[src/rtl/key_encoder.sv]
// key_encoder: registered 8-to-3 priority encoder for active-low push-buttons.
// Button lines are synchronised, debounced as a whole vector, then encoded.
// The highest-index pressed key wins. The outputs follow the same enable
// rule as the board's LED decoder (active only when enable == 4), so the two
// blocks can share a bus. The press output is a one-cycle strobe for each
// newly accepted key event.
module key_encoder #(
  parameter int DEBOUNCE_CYCLES = 4  // consecutive stable cycles before acceptance, >= 1
) (
  input  logic       clk,
  input  logic       rst_n,
  input  logic [2:0] enable,
  input  logic [7:0] button_n,
  output logic [2:0] code,
  output logic       gs,
  output logic       eo,
  output logic       press
);

  localparam int              CNT_W       = $clog2(DEBOUNCE_CYCLES + 1);
  localparam logic [CNT_W-1:0] CNT_LAST   = CNT_W'(DEBOUNCE_CYCLES - 1);
  localparam logic [2:0]      ENABLE_CODE = 3'd4;
  localparam logic [7:0]      ALL_RELEASED = 8'hff;

  // Input synchroniser and debounce state.
  logic [7:0]       sync1_q;
  logic [7:0]       sync2_q;
  logic [7:0]       cand_q,   cand_d;
  logic [7:0]       stable_q, stable_d;
  logic [CNT_W-1:0] cnt_q,    cnt_d;

  // Registered encoder outputs.
  logic [2:0] code_q,  code_d;
  logic       gs_q,    gs_d;
  logic       eo_q,    eo_d;
  logic       press_q, press_d;

  // Encoder intermediates.
  logic [7:0] hit;
  logic       enabled;

  // Debounce: track the latest synchronised vector as a candidate and accept
  // it into stable only after it has held for DEBOUNCE_CYCLES more cycles.
  always_comb begin
    // NOTE: every signal gets a default first so no path leaves it unassigned;
    // otherwise synthesis infers a latch to hold the old value.
    cand_d   = cand_q;
    cnt_d    = cnt_q;
    stable_d = stable_q;
    if (sync2_q != cand_q) begin
      // New value seen: restart the stability window.
      cand_d = sync2_q;
      cnt_d  = '0;
    end else if (cnt_q < CNT_LAST) begin
      cnt_d = cnt_q + CNT_W'(1);
    end else begin
      // Window complete. The counter saturates, and stable keeps following
      // the candidate for as long as the candidate holds.
      stable_d = cand_q;
    end
  end

  // Two-flop synchroniser followed by the debounce registers.
  always_ff @(posedge clk or negedge rst_n) begin
    if (!rst_n) begin
      sync1_q  <= ALL_RELEASED;
      sync2_q  <= ALL_RELEASED;
      cand_q   <= ALL_RELEASED;
      stable_q <= ALL_RELEASED;
      cnt_q    <= '0;
    end else begin
      // NOTE: state registers use non-blocking assignment so that every flop
      // samples the pre-edge value; this is what lets sync1 -> sync2 form a chain.
      sync1_q  <= button_n;
      sync2_q  <= sync1_q;
      cand_q   <= cand_d;
      stable_q <= stable_d;
      cnt_q    <= cnt_d;
    end
  end

  // Priority encode the debounced vector. The press decision compares against
  // the currently registered outputs.
  always_comb begin
    hit     = ~stable_q;
    enabled = (enable == ENABLE_CODE);
    gs_d    = enabled && (|hit);
    eo_d    = enabled && !(|hit);
    code_d  = 3'd0;
    // Ascending scan: the last match is the highest pressed index.
    for (int i = 0; i < 8; i++) begin
      if (hit[i]) begin
        code_d = 3'(i);
      end
    end
    if (!gs_d) begin
      code_d = 3'd0;
    end
    // A new event is either a first press or a change of the winning key.
    // Releasing every key drops gs without producing a strobe.
    press_d = gs_d && (!gs_q || (code_d != code_q));
  end

  // Output registers. The enable input is sampled directly, so an enable
  // change reaches the outputs at the next edge.
  always_ff @(posedge clk or negedge rst_n) begin
    if (!rst_n) begin
      code_q  <= 3'd0;
      gs_q    <= 1'b0;
      eo_q    <= 1'b0;
      press_q <= 1'b0;
    end else begin
      code_q  <= code_d;
      gs_q    <= gs_d;
      eo_q    <= eo_d;
      press_q <= press_d;
    end
  end

  assign code  = code_q;
  assign gs    = gs_q;
  assign eo    = eo_q;
  assign press = press_q;

endmodule

[config.mk]
export PLATFORM = asap7
export DESIGN_NAME = key_encoder
export DESIGN_NICKNAME = d
export VERILOG_FILES = /design/src/rtl/key_encoder.sv
export SDC_FILE = /design/constraint.sdc
export NUM_CORES = 1
export LEC_CHECK = 0
export BUFFER_PORTS_ARGS = -buffer_cell BUFx2_ASAP7_75t_R
export CAP_MARGIN = 20
export CORE_ASPECT_RATIO = 2
export CORE_MARGIN = 2.5
export CORE_UTILIZATION = 50
export CORNER = TC
export CTS_BUF_LIST = BUFx4_ASAP7_75t_R BUFx8_ASAP7_75t_R BUFx16f_ASAP7_75t_R
export CTS_CLUSTER_SIZE = 14
export DETAILED_ROUTE_END_ITERATION = 7
export PLACE_DENSITY = 0.71
export SLEW_MARGIN = 30
export SYNTH_ARGS = -nofsm -noshare
export SYNTH_HDL_FRONTEND = slang
export SYNTH_SLANG_ARGS = --single-unit
[constraint.sdc]
# times in ps, capacitances in fF
create_clock -name clk -period 270 [get_ports clk]
set_input_delay 27 -clock clk [delete_from_list [all_inputs] [get_ports clk]]
set_output_delay 27 -clock clk [all_outputs]
set_load 1 [all_outputs]
[asap7_excerpts/config.mk]
# Some lines of asap7/config.mk
# The design's config.mk overrides what is set with ?=.
export DONT_USE_CELLS          = *x1p*_ASAP7* *xp*_ASAP7*
export DONT_USE_CELLS          += SDF* ICG*
export IO_PLACER_H             ?= M4
export IO_PLACER_V             ?= M5
export PLACE_DENSITY ?= 0.60
export MIN_ROUTING_LAYER       ?= M2
export MIN_CLK_ROUTING_LAYER   ?= M4
export MAX_ROUTING_LAYER       ?= M7
[asap7_excerpts/tech.lef]
# Some lines of asap7/lef/asap7_tech_1x_201209.lef
LAYER M2
  TYPE ROUTING ;
  DIRECTION HORIZONTAL ;
  WIDTH 0.018 ;
  PITCH 0.045 0.036 ;
END M2
LAYER M3
  TYPE ROUTING ;
  DIRECTION VERTICAL ;
  PITCH 0.036 ;
  WIDTH 0.018 ;
END M3
LAYER M4
  TYPE ROUTING ;
  DIRECTION HORIZONTAL ;
  PITCH 0.048 ;
  WIDTH 0.024 ;
END M4
LAYER M5
  TYPE ROUTING ;
  DIRECTION VERTICAL ;
  PITCH 0.048 ;
  WIDTH 0.024 ;
END M5
LAYER M6
  TYPE ROUTING ;
  DIRECTION HORIZONTAL ;
  PITCH 0.064 ;
  WIDTH 0.032 ;
END M6
LAYER M7
  TYPE ROUTING ;
  DIRECTION VERTICAL ;
  PITCH 0.064 ;
  WIDTH 0.032 ;
  TYPE ROUTING ;
  DIRECTION VERTICAL ;
END M7
# Some lines of asap7/lef/asap7sc7p5t_28_R_1x_220121a.lef
SITE asap7sc7p5t
  CLASS CORE ;
  SIZE 0.054 BY 0.270 ;
END asap7sc7p5t
[asap7_excerpts/setRC.tcl]
# Some lines of asap7/setRC.tcl
# kohm/um and fF/um, for estimates until the routed wires are extracted.
set_layer_rc -layer M2 -resistance 4.62311E-02 -capacitance 1.84542E-01
set_layer_rc -layer M3 -resistance 3.63251E-02 -capacitance 1.53955E-01
set_layer_rc -layer M4 -resistance 2.03083E-02 -capacitance 1.89434E-01
set_layer_rc -layer M5 -resistance 1.93005E-02 -capacitance 1.71593E-01
set_layer_rc -layer M6 -resistance 1.18619E-02 -capacitance 1.76146E-01
set_layer_rc -layer M7 -resistance 1.25311E-02 -capacitance 1.47030E-01
set_wire_rc -signal -resistance 3.23151E-02 -capacitance 1.73323E-01
set_wire_rc -clock -resistance 5.13971E-02 -capacitance 1.44549E-01
[asap7_excerpts/cells.lib]
/* An excerpt, not the whole library; the values are those that the flow read. It holds, for a
   selection of cell families, the type with the most instances after synthesis (run 1). It also
   covers part of the worst setup path after synthesis (run 1). Delay tables are given for some arcs
   of that path, cut to the rows and columns near its slews and loads. Of an arc's conditions, only
   those that set its delay on the path are kept. All files have the units and conditions of the
   first. Everything else is left out. */
/* asap7/lib/NLDM/asap7sc7p5t_INVBUF_RVT_TT_nldm_220122.lib.gz */
library (asap7sc7p5t_INVBUF_RVT_TT_nldm_211120) {
  delay_model : table_lookup;
  capacitive_load_unit (1,ff);
  leakage_power_unit : "1pW";
  time_unit : "1ps";
  voltage_unit : "1V";
  nom_temperature : 25;
  nom_voltage : 0.7;
  operating_conditions (PVT_0P7V_25C) {
    process : 1;
    temperature : 25;
    voltage : 0.7;
  }
  lu_table_template (delay_template_7x7_x1) {
    variable_1 : input_net_transition;
    variable_2 : total_output_net_capacitance;
  }
  cell (BUFx6f_ASAP7_75t_R) {
    area : 0.1458;
    pin (Y) {
      direction : output;
      function : "A";
      timing () {
        related_pin : "A";
        timing_sense : positive_unate;
        timing_type : combinational;
        cell_rise (delay_template_7x7_x1) {
          index_1 ("10, 20");
          index_2 ("5.76, 11.52");
          values ( \
            "18.8364, 23.095", \
            "22.1322, 26.3731" \
          );
        }
      }
    }
    pin (A) {
      direction : input;
      capacitance : 1.20287;
    }
  }
  cell (INVx1_ASAP7_75t_R) {
    area : 0.04374;
    leakage_power () {
      value : 51.1588;
    }
    pin (Y) {
      direction : output;
      function : "!A";
    }
    pin (A) {
      direction : input;
      capacitance : 0.619928;
    }
  }
}
/* asap7/lib/NLDM/asap7sc7p5t_OA_RVT_TT_nldm_211120.lib.gz */
library (asap7sc7p5t_OA_RVT_TT_nldm_211120) {
  lu_table_template (delay_template_7x7_x1) {
    variable_1 : input_net_transition;
    variable_2 : total_output_net_capacitance;
  }
  cell (OA21x2_ASAP7_75t_R) {
    area : 0.10206;
    pin (Y) {
      direction : output;
      function : "(A1 * B) + (A2 * B)";
      timing () {
        related_pin : "A2";
        timing_sense : positive_unate;
        timing_type : combinational;
        cell_rise (delay_template_7x7_x1) {
          index_1 ("10, 20, 40");
          index_2 ("1.44, 2.88, 5.76");
          values ( \
            "21.9589, 25.6327, 31.9927", \
            "25.0815, 28.7889, 35.1427", \
            "30.4579, 34.2161, 40.6171" \
          );
        }
      }
    }
    pin (A1) {
      direction : input;
      capacitance : 0.554684;
    }
    pin (A2) {
      direction : input;
      capacitance : 0.584891;
    }
    pin (B) {
      direction : input;
      capacitance : 0.572654;
    }
  }
}
/* asap7/lib/NLDM/asap7sc7p5t_SEQ_RVT_TT_nldm_220123.lib */
library (asap7sc7p5t_SEQ_RVT_TT_nldm_220123) {
  lu_table_template (delay_template_7x7) {
    variable_1 : input_net_transition;
    variable_2 : total_output_net_capacitance;
  }
  cell (DFFASRHQNx1_ASAP7_75t_R) {
    area : 0.37908;
    leakage_power () {
      value : 288.555;
    }
    pin (QN) {
      direction : output;
      function : "IQN";
      timing () {
        related_pin : "CLK";
        timing_sense : non_unate;
        timing_type : rising_edge;
        cell_fall (delay_template_7x7) {
          index_1 ("5, 10");
          index_2 ("0.72, 1.44, 2.88, 5.76");
          values ( \
            "52.3163, 58.133, 67.2161, 80.6453", \
            "54.0278, 59.8579, 68.9454, 82.3745" \
          );
        }
      }
    }
    pin (CLK) {
      direction : input;
      capacitance : 0.462899;
    }
    pin (D) {
      direction : input;
      capacitance : 0.561679;
    }
    pin (RESETN) {
      direction : input;
      capacitance : 0.73979;
    }
    pin (SETN) {
      direction : input;
      capacitance : 1.07945;
    }
    ff (IQN,IQNN) {
      clear : "!SETN";
      clocked_on : "CLK";
      next_state : "!D";
      preset : "!RESETN";
    }
  }
}
/* asap7/lib/NLDM/asap7sc7p5t_SIMPLE_RVT_TT_nldm_211120.lib.gz */
library (asap7sc7p5t_SIMPLE_RVT_TT_nldm_211120) {
  lu_table_template (delay_template_7x7_x1) {
    variable_1 : input_net_transition;
    variable_2 : total_output_net_capacitance;
  }
  cell (AND2x2_ASAP7_75t_R) {
    area : 0.08748;
    leakage_power () {
      value : 149.786;
    }
    pin (Y) {
      direction : output;
      function : "(A * B)";
    }
    pin (A) {
      direction : input;
      capacitance : 0.483326;
    }
    pin (B) {
      direction : input;
      capacitance : 0.526322;
    }
  }
  cell (AND3x1_ASAP7_75t_R) {
    area : 0.08748;
    pin (Y) {
      direction : output;
      function : "(A * B * C)";
      timing () {
        related_pin : "A";
        timing_sense : positive_unate;
        timing_type : combinational;
        cell_rise (delay_template_7x7_x1) {
          index_1 ("20, 40");
          index_2 ("0.72, 1.44");
          values ( \
            "26.0651, 29.7847", \
            "30.938, 34.7693" \
          );
        }
      }
    }
    pin (A) {
      direction : input;
      capacitance : 0.589755;
    }
    pin (B) {
      direction : input;
      capacitance : 0.553015;
    }
    pin (C) {
      direction : input;
      capacitance : 0.55229;
    }
  }
  cell (AND4x2_ASAP7_75t_R) {
    area : 0.11664;
    pin (Y) {
      direction : output;
      function : "(A * B * C * D)";
      timing () {
        related_pin : "C";
        timing_sense : positive_unate;
        timing_type : combinational;
        cell_rise (delay_template_7x7_x1) {
          index_1 ("5, 10");
          index_2 ("1.44, 2.88, 5.76, 11.52");
          values ( \
            "35.3745, 40.118, 47.7964, 60.8338", \
            "36.4583, 41.1861, 48.8631, 61.8993" \
          );
        }
      }
    }
    pin (A) {
      direction : input;
      capacitance : 0.594102;
    }
    pin (B) {
      direction : input;
      capacitance : 0.551155;
    }
    pin (C) {
      direction : input;
      capacitance : 0.548683;
    }
    pin (D) {
      direction : input;
      capacitance : 0.565816;
    }
  }
  cell (XNOR2x2_ASAP7_75t_R) {
    area : 0.16038;
    leakage_power () {
      value : 236.537;
    }
    pin (Y) {
      direction : output;
      function : "(A * B) + (!A * !B)";
      timing () {
        related_pin : "A";
        timing_sense : negative_unate;
        timing_type : combinational;
        when : "!B";
        cell_rise (delay_template_7x7_x1) {
          index_1 ("20, 40");
          index_2 ("1.44, 2.88, 5.76");
          values ( \
            "32.8098, 36.1155, 42.1273", \
            "36.9053, 40.2208, 46.2383" \
          );
        }
      }
    }
    pin (A) {
      direction : input;
      capacitance : 0.972655;
    }
    pin (B) {
      direction : input;
      capacitance : 0.940348;
    }
  }
}
==> Cells and area after synthesis (run 1), for the excerpt's cell types <==
{ "synth_cell_usage": {"columns": ["cell", "n", "total_area_um2"], "rows": [
  ["DFFASRHQNx1", 41, 15.542],
  ["INVx1", 27, 1.181],
  ["XNOR2x2", 10, 1.604],
  ["AND2x2", 8, 0.700],
  ["AND3x1", 5, 0.437],
  ["OA21x2", 4, 0.408],
  ["AND4x2", 2, 0.233],
  ["BUFx6f", 1, 0.146],
  ["types not in the excerpt (15)", 28, 2.960],
  ["total", 126, 23.211]
]} }

==> Slew, load and delay along the worst setup path after synthesis (run 1) <==
No wires, ideal clock.
{ "synth_launch": {"kind": "flip-flop to flip-flop", "launch_clk_at_ps": 0.0} }
{ "synth_path_arcs": {"columns": ["cell", "arc", "edges", "input_transition_ps", "fanout", "output_load_fF", "arc_delay_ps", "t_out_ps"], "rows": [
  ["DFFASRHQNx1", "CLK->QN", "rise->fall", 0.0, 2, 1.93, 59.5, 59.5],
  ["XNOR2x2", "A->Y", "fall->rise", 31.3, 1, 0.55, 33.1, 92.5],
  ["AND4x2", "C->Y", "rise->rise", 9.1, 4, 3.42, 42.4, 135.0],
  ["AND3x1", "A->Y", "rise->rise", 25.8, 1, 1.20, 30.0, 165.0],
  ["BUFx6f", "A->Y", "rise->rise", 17.1, 10, 6.30, 21.6, 186.6],
  ["OA21x2", "A2->Y", "rise->rise", 13.6, 1, 0.56, 20.8, 207.4]
]} }
{ "synth_capture": {"arrival_ps": 207.4, "required_ps": 251.2, "setup_slack_ps": 43.8} }

==> results of run 1 <==
cell usage after synthesis (2+ instances only):
cell type    count  area share, %
INVx1           27            5.1
AND2x2           8            3.0
NOR2x1           4            1.5
AO21x1           2           0.75
OR2x2            2           0.75
OA21x2           4            1.8
AND3x1           5            1.9
AOI21x1          6            3.0
NAND2x1          3            1.1
AND4x2           2            1.0
DFFASRHQNx1     41             67
XNOR2x2         10            6.9
OR4x1            2           0.88
layout make-up:
| type | instances | area, µm² | share of cell area (%) |
|---|---|---|---|
| repair buffers | 37 | 2.71 | 8.98 |
| flip-flops and latches | 41 | 15.5 | 51.5 |
| clock buffers | 6 | 0.685 | 2.27 |
| well taps | 68 | 1.98 | 6.57 |
| clock inverters | 1 | 0.0875 | 0.290 |
| inverters | 27 | 1.18 | 3.91 |
| multi-input cells | 55 | 6.21 | 20.6 |
| tie cells | 41 | 1.79 | 5.94 |
path summary, 6_finish.rpt:
check | cells after the start | start | end
setup / recovery | 5 | cand_q[6] | stable_q[5]
hold / removal | 3 | enable[1] | code[2]
setup reg to reg | 5 | cand_q[6] | stable_q[5]
hold reg to reg | 1 | sync1_q[5] | sync2_q[5]
max in group asynchronous | 2 | rst_n | gs
min in group asynchronous | 1 | rst_n | cnt_q[1]
state kept, by name, summed over array words and instances (netlist names):
register,count
press,1
sync1_q,8
sync2_q,8
cand_q,8
eo,1
stable_q,8
cnt_q,3
code,3
gs,1
tightest hold or removal path, stage by stage:
cell and delay [ps]:
BUFx2 13, NOR2x1 11, AND3x2 21
metal layers:
layer,vias to the layer above,GRT usage (%)
M1,502,-
M2,732,5.05
M3,56,8.06
M4,15,1.63
M5,0,1.56
M6,0,0
M7,-,0
where the power goes:
group / switching, µW / internal (µW)
clock: 54.6 / 47.7
sequential: 3.83 / 130
combinational: 14.1 / 13.3
total: 72.6 / 191
through the flow:
step	instances	util, %	hold WS, ps	total power [µW]	setup WS, ps
after floorplan	166	-	0.332	151	43.8
after global placement	251	64.4	32.5	160	22.9
after detailed placement	251	64.4	32.6	161	19.8
after CTS	276	69.2	0.586	265	14.4
after global routing	276	69.2	0.251	273	7.24
final	276	69.2	1.77	264	14.9
timing repair:
action                                  4_1_cts  5_1_grt
endpoints found under the setup margin        0        0
hold buffers                                 18        0
hold endpoints to repair                     11        0
cell usage in the layout (no fill, tap or decap):
cell         count
TIEHIx1         41
AND2x2           8
INVx4            1
OR2x2            2
NAND2x1          3
INVx1           27
NOR2x1           4
AOI21x1          6
NAND3x1          1
XNOR2x2         10
AOI211x1         1
OAI21x1          1
BUFx8            1
XNOR2x1          1
AO221x1          1
BUFx2           36
BUFx3            1
AND3x1           5
AND3x2           1
AO21x1           2
OR3x1            1
DFFASRHQNx1     41
OR4x1            2
OA21x2           4
AND4x2           2
BUFx4            5
logic make-up after synthesis:
group	after synthesis	synth area share, %
other cells	1	0.188
buf+inv	29	6.09
flops	41	67.0
simple gates	29	11.7
xor+xnor	11	7.66
compound gates	15	7.41
==> results.json, run 1 <==
{
  "outcome": "completed",
  "place_area_um2": 28.1,
  "grt_pass1_vias": 1343,
  "cp_slowest_cell": "DFFASRHQNx1",
  "final_nets": 221,
  "period_needed_ps": 255,
  "cts_root_buf": "BUFx4",
  "r2r_slack_ps": 15,
  "final_cell_area_um2": 30.2,
  "wl_m3_um": 218,
  "end_kind": "flop",
  "grt_max_degree": 37,
  "die_height_um": 14.6,
  "path_cells": "XNOR2x2, AND4x2, AND3x1, AND2x2, AOI21x1",
  "drive_gt1_share_pct": 34.1,
  "wl_per_cell_um": 1.32,
  "arrival_ps": 303,
  "maxCapViolations": 0,
  "post-route-drc-count": 0,
  "ys_ff_latch": 41,
  "worstPathRequired_ps": 318,
  "ant_nets": 0,
  "drt_iter0_drc": 65,
  "rows": 34,
  "clockBufferDepth": 2,
  "gp_congestion": 0.490,
  "synth-async-reset-ratio_pct": 100,
  "syn-cell-area_um2": 23.2,
  "slew_viol_final": 0,
  "cts_buffers": 5,
  "wl_um": 365,
  "clk_latency_ps": 55,
  "maxUsedRoutingLayer": "M5",
  "cts_num_sinks": 41,
  "dr.pass1.iters": 3,
  "track_usage_pct": 3.38,
  "cp-start-kind": "flop",
  "syn_avg_cell_area_um2": 0.184,
  "dieArea_um2": 144,
  "finalHoldViolCount": 0,
  "vias_per_cell": 4.73,
  "hp-class": "in -> reg",
  "grt_setup_unrepaired": "false",
  "setup_viol_count_final": 0,
  "area_growth_pct": 30.1,
  "m2Wirelength_um": 101,
  "crit_family": "simple AND/OR/NAND/NOR gates",
  "core_area_um2": 43.6,
  "grt_pass1_wl_um": 633,
  "num_io_pins": 19,
  "overflow": 0,
  "p_leak_uw": 0.0180,
  "antenna_cells": 0,
  "tightest_slew_ps": 209,
  "slowest_delay_ps": 70,
  "finalClockSkew_ps": 3.47,
  "synthCells": 126,
  "vdd_drop_max_mv": 3.98,
  "fill_cells": 230,
  "post-cts-setup-buffers": 0,
  "yosysWarningCount": 1,
  "num_vias": 1305,
  "cts_max_level": 2,
  "ys.flop_type": "DFFASRHQNx1",
  "dp_hpwl_um": 291,
  "tns_ps": 0,
  "clk_pin_slew_ps": 22,
  "crit_type": "reg -> reg",
  "numPortBuffers": 18,
  "maxSlewHeadroom_pct": 34.7,
  "ys_seq_area_share_pct": 67.0,
  "yosysUniqueCellTypes": 23,
  "cp_max_fo": 10,
  "power_density_nw_per_um2": 8740,
  "max_freq_ghz": 3.92,
  "cts_tree": "done",
  "initial_core_util_pct": 53.2,
  "die_w_um": 9.82,
  "finalCritPeriodShare_pct": 94.5,
  "post_cts_resized": 0,
  "cp_num_buf_inv": 0,
  "wl_m4_um": 29
}
(Power assumes the default switching activity.)
==> run 2, diff against run 1 <==
--- a/config.mk
+++ b/config.mk
@@ -11,3 +11,3 @@
 export CORE_MARGIN = 2.5
-export CORE_UTILIZATION = 50
+export CORE_UTILIZATION = 45
 export CORNER = TC
@@ -16,3 +16,3 @@
 export DETAILED_ROUTE_END_ITERATION = 7
-export PLACE_DENSITY = 0.71
+export PLACE_DENSITY = 0.66
 export SLEW_MARGIN = 30
--- a/constraint.sdc
+++ b/constraint.sdc
@@ -4,2 +4,2 @@
 set_output_delay 27 -clock clk [all_outputs]
-set_load 1 [all_outputs]
+set_load 10 [all_outputs]
==> run 2 against run 1 <==
Clock-buffer cell count stayed put. Global-route usage shrank 0.12 points. Final cell count increased by 3.3%. Clock power is 5% higher. Critical path depth is the same. Combinational power rose by 15%. Clock skew shrank 0.56 ps. Worst hold slack lost 1.6 ps. Die area grew 6.3%. Largest cell class unchanged. Highest routed layer unchanged.
==> results.json, run 2 (synthesis gave the netlist of run 1 again) <==
{
  "end_kind": "flop",
  "wl_um": 374,
  "hp-class": "in -> reg",
  "clockBufferDepth": 2,
  "grt_setup_unrepaired": "false",
  "numPortBuffers": 18,
  "period_needed_ps": 254,
  "ant_nets": 0,
  "antenna_cells": 0,
  "post-cts-setup-buffers": 0,
  "slowest_delay_ps": 69,
  "core_area_um2": 48.8,
  "overflow": 0,
  "r2r.worst_path.cells": 5,
  "die_height_um": 15.2,
  "cp-start-kind": "flop",
  "finalPower_uw": 273,
  "rows": 36,
  "post-route-drc-count": 0,
  "cts_buffers": 5,
  "cp_num_buf_inv": 0,
  "area_growth_pct": 32.4,
  "dpl.cell_count": 255,
  "worstPathRequired_ps": 320,
  "drive_gt1_share_pct": 35.7,
  "dr.pass1.iters": 2,
  "p_leak_uw": 0.0185,
  "dieArea_um2": 153,
  "grt_max_degree": 28,
  "r2r_end": "stable_q[1]",
  "final_util_pct": 63.0,
  "cts_max_level": 2,
  "clk_latency_ps": 56,
  "num_vias": 1309,
  "r2r_start": "cand_q[3]",
  "gp_congestion": 0.511,
  "power_density_nw_per_um2": 8870,
  "crit_family": "simple AND/OR/NAND/NOR gates",
  "vias_per_cell": 4.59,
  "arrival_ps": 303,
  "cp_max_fo": 10,
  "tns_ps": 0,
  "cts_tree": "done",
  "wl_per_cell_um": 1.31,
  "track_usage_pct": 3.27,
  "num_io_pins": 19,
  "final_nets": 225,
  "fill_cells": 246,
  "fin_cells": 285,
  "die_w_um": 10.1,
  "clk_pin_slew_ps": 24,
  "finalCritPeriodShare_pct": 94.0,
  "slew_viol_final": 0,
  "tightest_slew_ps": 72.3,
  "grt_pass1_vias": 1413,
  "grt_pass1_wl_um": 638,
  "finalClockSkew_ps": 2.91,
  "finalHoldViolCount": 0,
  "holdWs_ps": 0.199,
  "max_freq_ghz": 3.94,
  "outcome": "completed",
  "path_cells": "XNOR2x2, AND4x2, AND3x1, AND2x2, AOI21x1",
  "cts_root_buf": "BUFx4",
  "layout_common_cells": "DFFASRHQNx1 (41), TIEHIx1 (41), BUFx2 (40)",
  "maxCapViolations": 0,
  "initial_core_util_pct": 47.5,
  "cp_slowest_cell": "DFFASRHQNx1",
  "setup_viol_count_final": 0,
  "cts_num_sinks": 41,
  "dp_hpwl_um": 300,
  "min_from": "enable[1]",
  "vdd_drop_max_mv": 3.60,
  "crit_type": "reg -> reg",
  "drt_iter0_drc": 5,
  "r2r_slack_ps": 16,
  "hold_end": "code[2]",
  "hold_path_depth": 3,
  "maxSlewHeadroom_pct": 77.4
}
## run 2: cell types whose count changed in the layout (fill, tap and decap cells not counted)
cell,before,now
BUFx6f,0,1
BUFx3,1,0
INVx3,0,1
BUFx2,36,40
## run 2: area by class of cell
class	count	area (µm²)	area share (%)
multi-input combinational	55	6.21	20.2
tap	72	2.10	6.83
tie	41	1.79	5.83
inverter	27	1.18	3.84
clock inverter	2	0.160	0.522
timing repair buffer	41	3.06	9.96
clock buffer	6	0.685	2.23
sequential	41	15.5	50.6
## run 2: per-layer routing
metal,routed length (µm),global-route usage [%]
M7,0,0
M6,0,0
M5,17,1.49
M4,27,1.63
M3,224,7.69
M2,104,4.91
## run 2: worst max-delay path by stage
stage,slack (ps),depth (start not counted),startpoint,to
after floorplan,44,5,cand_q[6],stable_q[2]
after global placement,27,4,cand_q[6],stable_q[2]
after detailed placement,21,4,cand_q[3],stable_q[6]
after CTS,16,5,cand_q[3],stable_q[1]
after global routing,9,5,sync2_q[4],stable_q[1]
final,16,5,cand_q[3],stable_q[1]
## run 2: power breakdown
| group | switching, µW | leakage, µW | total, µW | internal [µW] |
|---|---|---|---|---|
| combinational | 17.2 | 0.0107 | 31.5 | 14.3 |
| sequential | 3.89 | 0.00676 | 134 | 130 |
| clock | 57.9 | 0.00101 | 107 | 49.2 |
## run 2: timing repair
action | 4_1_cts | 5_1_grt
endpoints found under the setup margin | 0 | 0
gates resized for setup | 0 | 0
hold endpoints to repair | 25 | 0
hold buffers | 22 | 0
## run 2: worst reg2reg max path, stage delays in order, from the launching register on
cell	delay, ps
DFFASRHQNx1	69
XNOR2x2	34
AND4x2	43
AND3x1	56
AND2x2	36
AOI21x1	9
## run 2: stage by stage
step | setup slack, ps | instance area (µm²)
global placement | 26.6 | 28.3
detailed placement | 21.2 | 28.3
floorplan | 43.8 | 25.0
global route | 9.25 | 30.7
finish | 16.3 | 30.7
CTS | 16.5 | 30.7
==> run 3, diff against run 2 <==
- CORE_ASPECT_RATIO: 2 -> 1.5
==> run 3 against run 2 <==
Final cell count fell by 3.2%. Worst hold slack improved by 1.9 ps. Clock-buffer cell count stayed put. Worst setup slack worse by 0.33 ps. Utilization rose by 0.14 points. Clock power about the same. Critical endpoint unchanged.
==> results.json, run 3 (synthesis gave the netlist of run 1 again) <==
{
  "finalPower_uw": 273,
  "grt_setup_unrepaired": "false",
  "wl_per_cell_um": 1.29,
  "cts_num_sinks": 41,
  "layout_setup_ws_ps": 16.0,
  "cp_max_fo": 10,
  "power_density_nw_per_um2": 8930,
  "use_m3_pct": 6.91,
  "grt_pass1_vias": 1401,
  "fill_cells": 246,
  "die_w_um": 10.9,
  "wl_um": 355,
  "cts_tree": "done",
  "finalHoldViolCount": 0,
  "overflow": 0,
  "area_growth_pct": 31.5,
  "clk_latency_ps": 56,
  "holdWs_ps": 2.13,
  "end_kind": "flop",
  "setup_viol_count_final": 0,
  "final_nets": 226,
  "num_io_pins": 19,
  "tightest_slew_ps": 85.9,
  "maxCapViolations": 0,
  "core_area_um2": 48.4,
  "post_cts_resized": 0,
  "use_m2_pct": 5.33,
  "r2r_slack_ps": 16,
  "arrival_ps": 303,
  "p_leak_uw": 0.0185,
  "grt_pass1_wl_um": 621,
  "cp-start-kind": "flop",
  "finalClockSkew_ps": 3.35,
  "tns_ps": 0,
  "vdd_drop_max_mv": 3.73,
  "cts_buffers": 5,
  "worstPathRequired_ps": 319,
  "dpl_worst_slack_ps": 23.0,
  "m4_usage_pct": 1.84,
  "cts_max_level": 2,
  "numPortBuffers": 18,
  "drt_iter0_drc": 69,
  "track_usage_pct": 3.15,
  "post-route-drc-count": 0,
  "vias_per_cell": 4.72,
  "maxSlewHeadroom_pct": 73.2,
  "grt_max_degree": 40,
  "outcome": "completed",
  "period_needed_ps": 254,
  "layout_common_cells": "DFFASRHQNx1 (41), TIEHIx1 (41), BUFx2 (41)",
  "finalCritPeriodShare_pct": 94.1,
  "rows": 31,
  "clk_pin_slew_ps": 23,
  "clockBufferDepth": 2,
  "num_vias": 1302,
  "ant_nets": 0,
  "max_freq_ghz": 3.94,
  "drive_gt1_share_pct": 36.0,
  "gp_congestion": 0.488,
  "dieArea_um2": 150,
  "final_util_pct": 63.1,
  "dr.pass1.iters": 2,
  "antenna_cells": 0,
  "cts_root_buf": "BUFx4",
  "hp-class": "in -> reg",
  "die_height_um": 13.8,
  "crit_type": "reg -> reg",
  "initial_core_util_pct": 48.0,
  "busiest_layer": "M3",
  "dp_hpwl_um": 277,
  "slew_viol_final": 0
}
run 3: critical path, stage by stage, from the launching register on:
cell and delay (ps):
DFFASRHQNx1 69, XNOR2x2 34, AND4x2 44, AND3x1 55, AND2x2 35, AOI21x1 10
run 3: through the flow:
stage / area, µm² / cells
floorplan: 25.0 / 166
global placement: 28.0 / 245
detailed placement: 28.0 / 245
CTS: 30.4 / 275
global route: 30.5 / 276
finish: 30.5 / 276
run 3: final cells by class:
| class | count | area (µm²) | share of cell area [%] |
|---|---|---|---|
| flip-flops and latches | 41 | 15.5 | 50.9 |
| multi-input cells | 55 | 6.21 | 20.4 |
| repair buffers | 42 | 3.13 | 10.3 |
| well taps | 62 | 1.81 | 5.92 |
| tie cells | 41 | 1.79 | 5.88 |
| inverters | 27 | 1.18 | 3.87 |
| clock buffers | 6 | 0.685 | 2.25 |
| clock inverters | 2 | 0.160 | 0.526 |
run 3: power breakdown:
group / leakage (µW) / switching [µW] / total, µW / internal (µW)
Clock: 0.00101 / 57.9 / 107 / 49.1
Combinational: 0.0107 / 17.1 / 31.6 / 14.5
Sequential: 0.00676 / 3.80 / 134 / 130
run 3: path summary, 6_finish.rpt:
kind / start / end / cells after the start
min in group asynchronous: rst_n / code[2] / 4
min reg2reg: sync1_q[2] / sync2_q[2] / 1
max: cand_q[6] / stable_q[1] / 5
max reg2reg: cand_q[6] / stable_q[1] / 5
max in group asynchronous: rst_n / sync2_q[4] / 4
min: enable[0] / code[2] / 3
run 3: repair_timing:
item                                   4_1_cts  5_1_grt
hold buffers                                22        1
setup buffers                                0        0
endpoints found under the hold margin       20        1
run 3: layer usage:
metal	vias up	routed length (µm)
M1	513	-
M2	735	113
M3	44	198
M4	10	30
M5	0	12
M6	0	0
M7	-	0
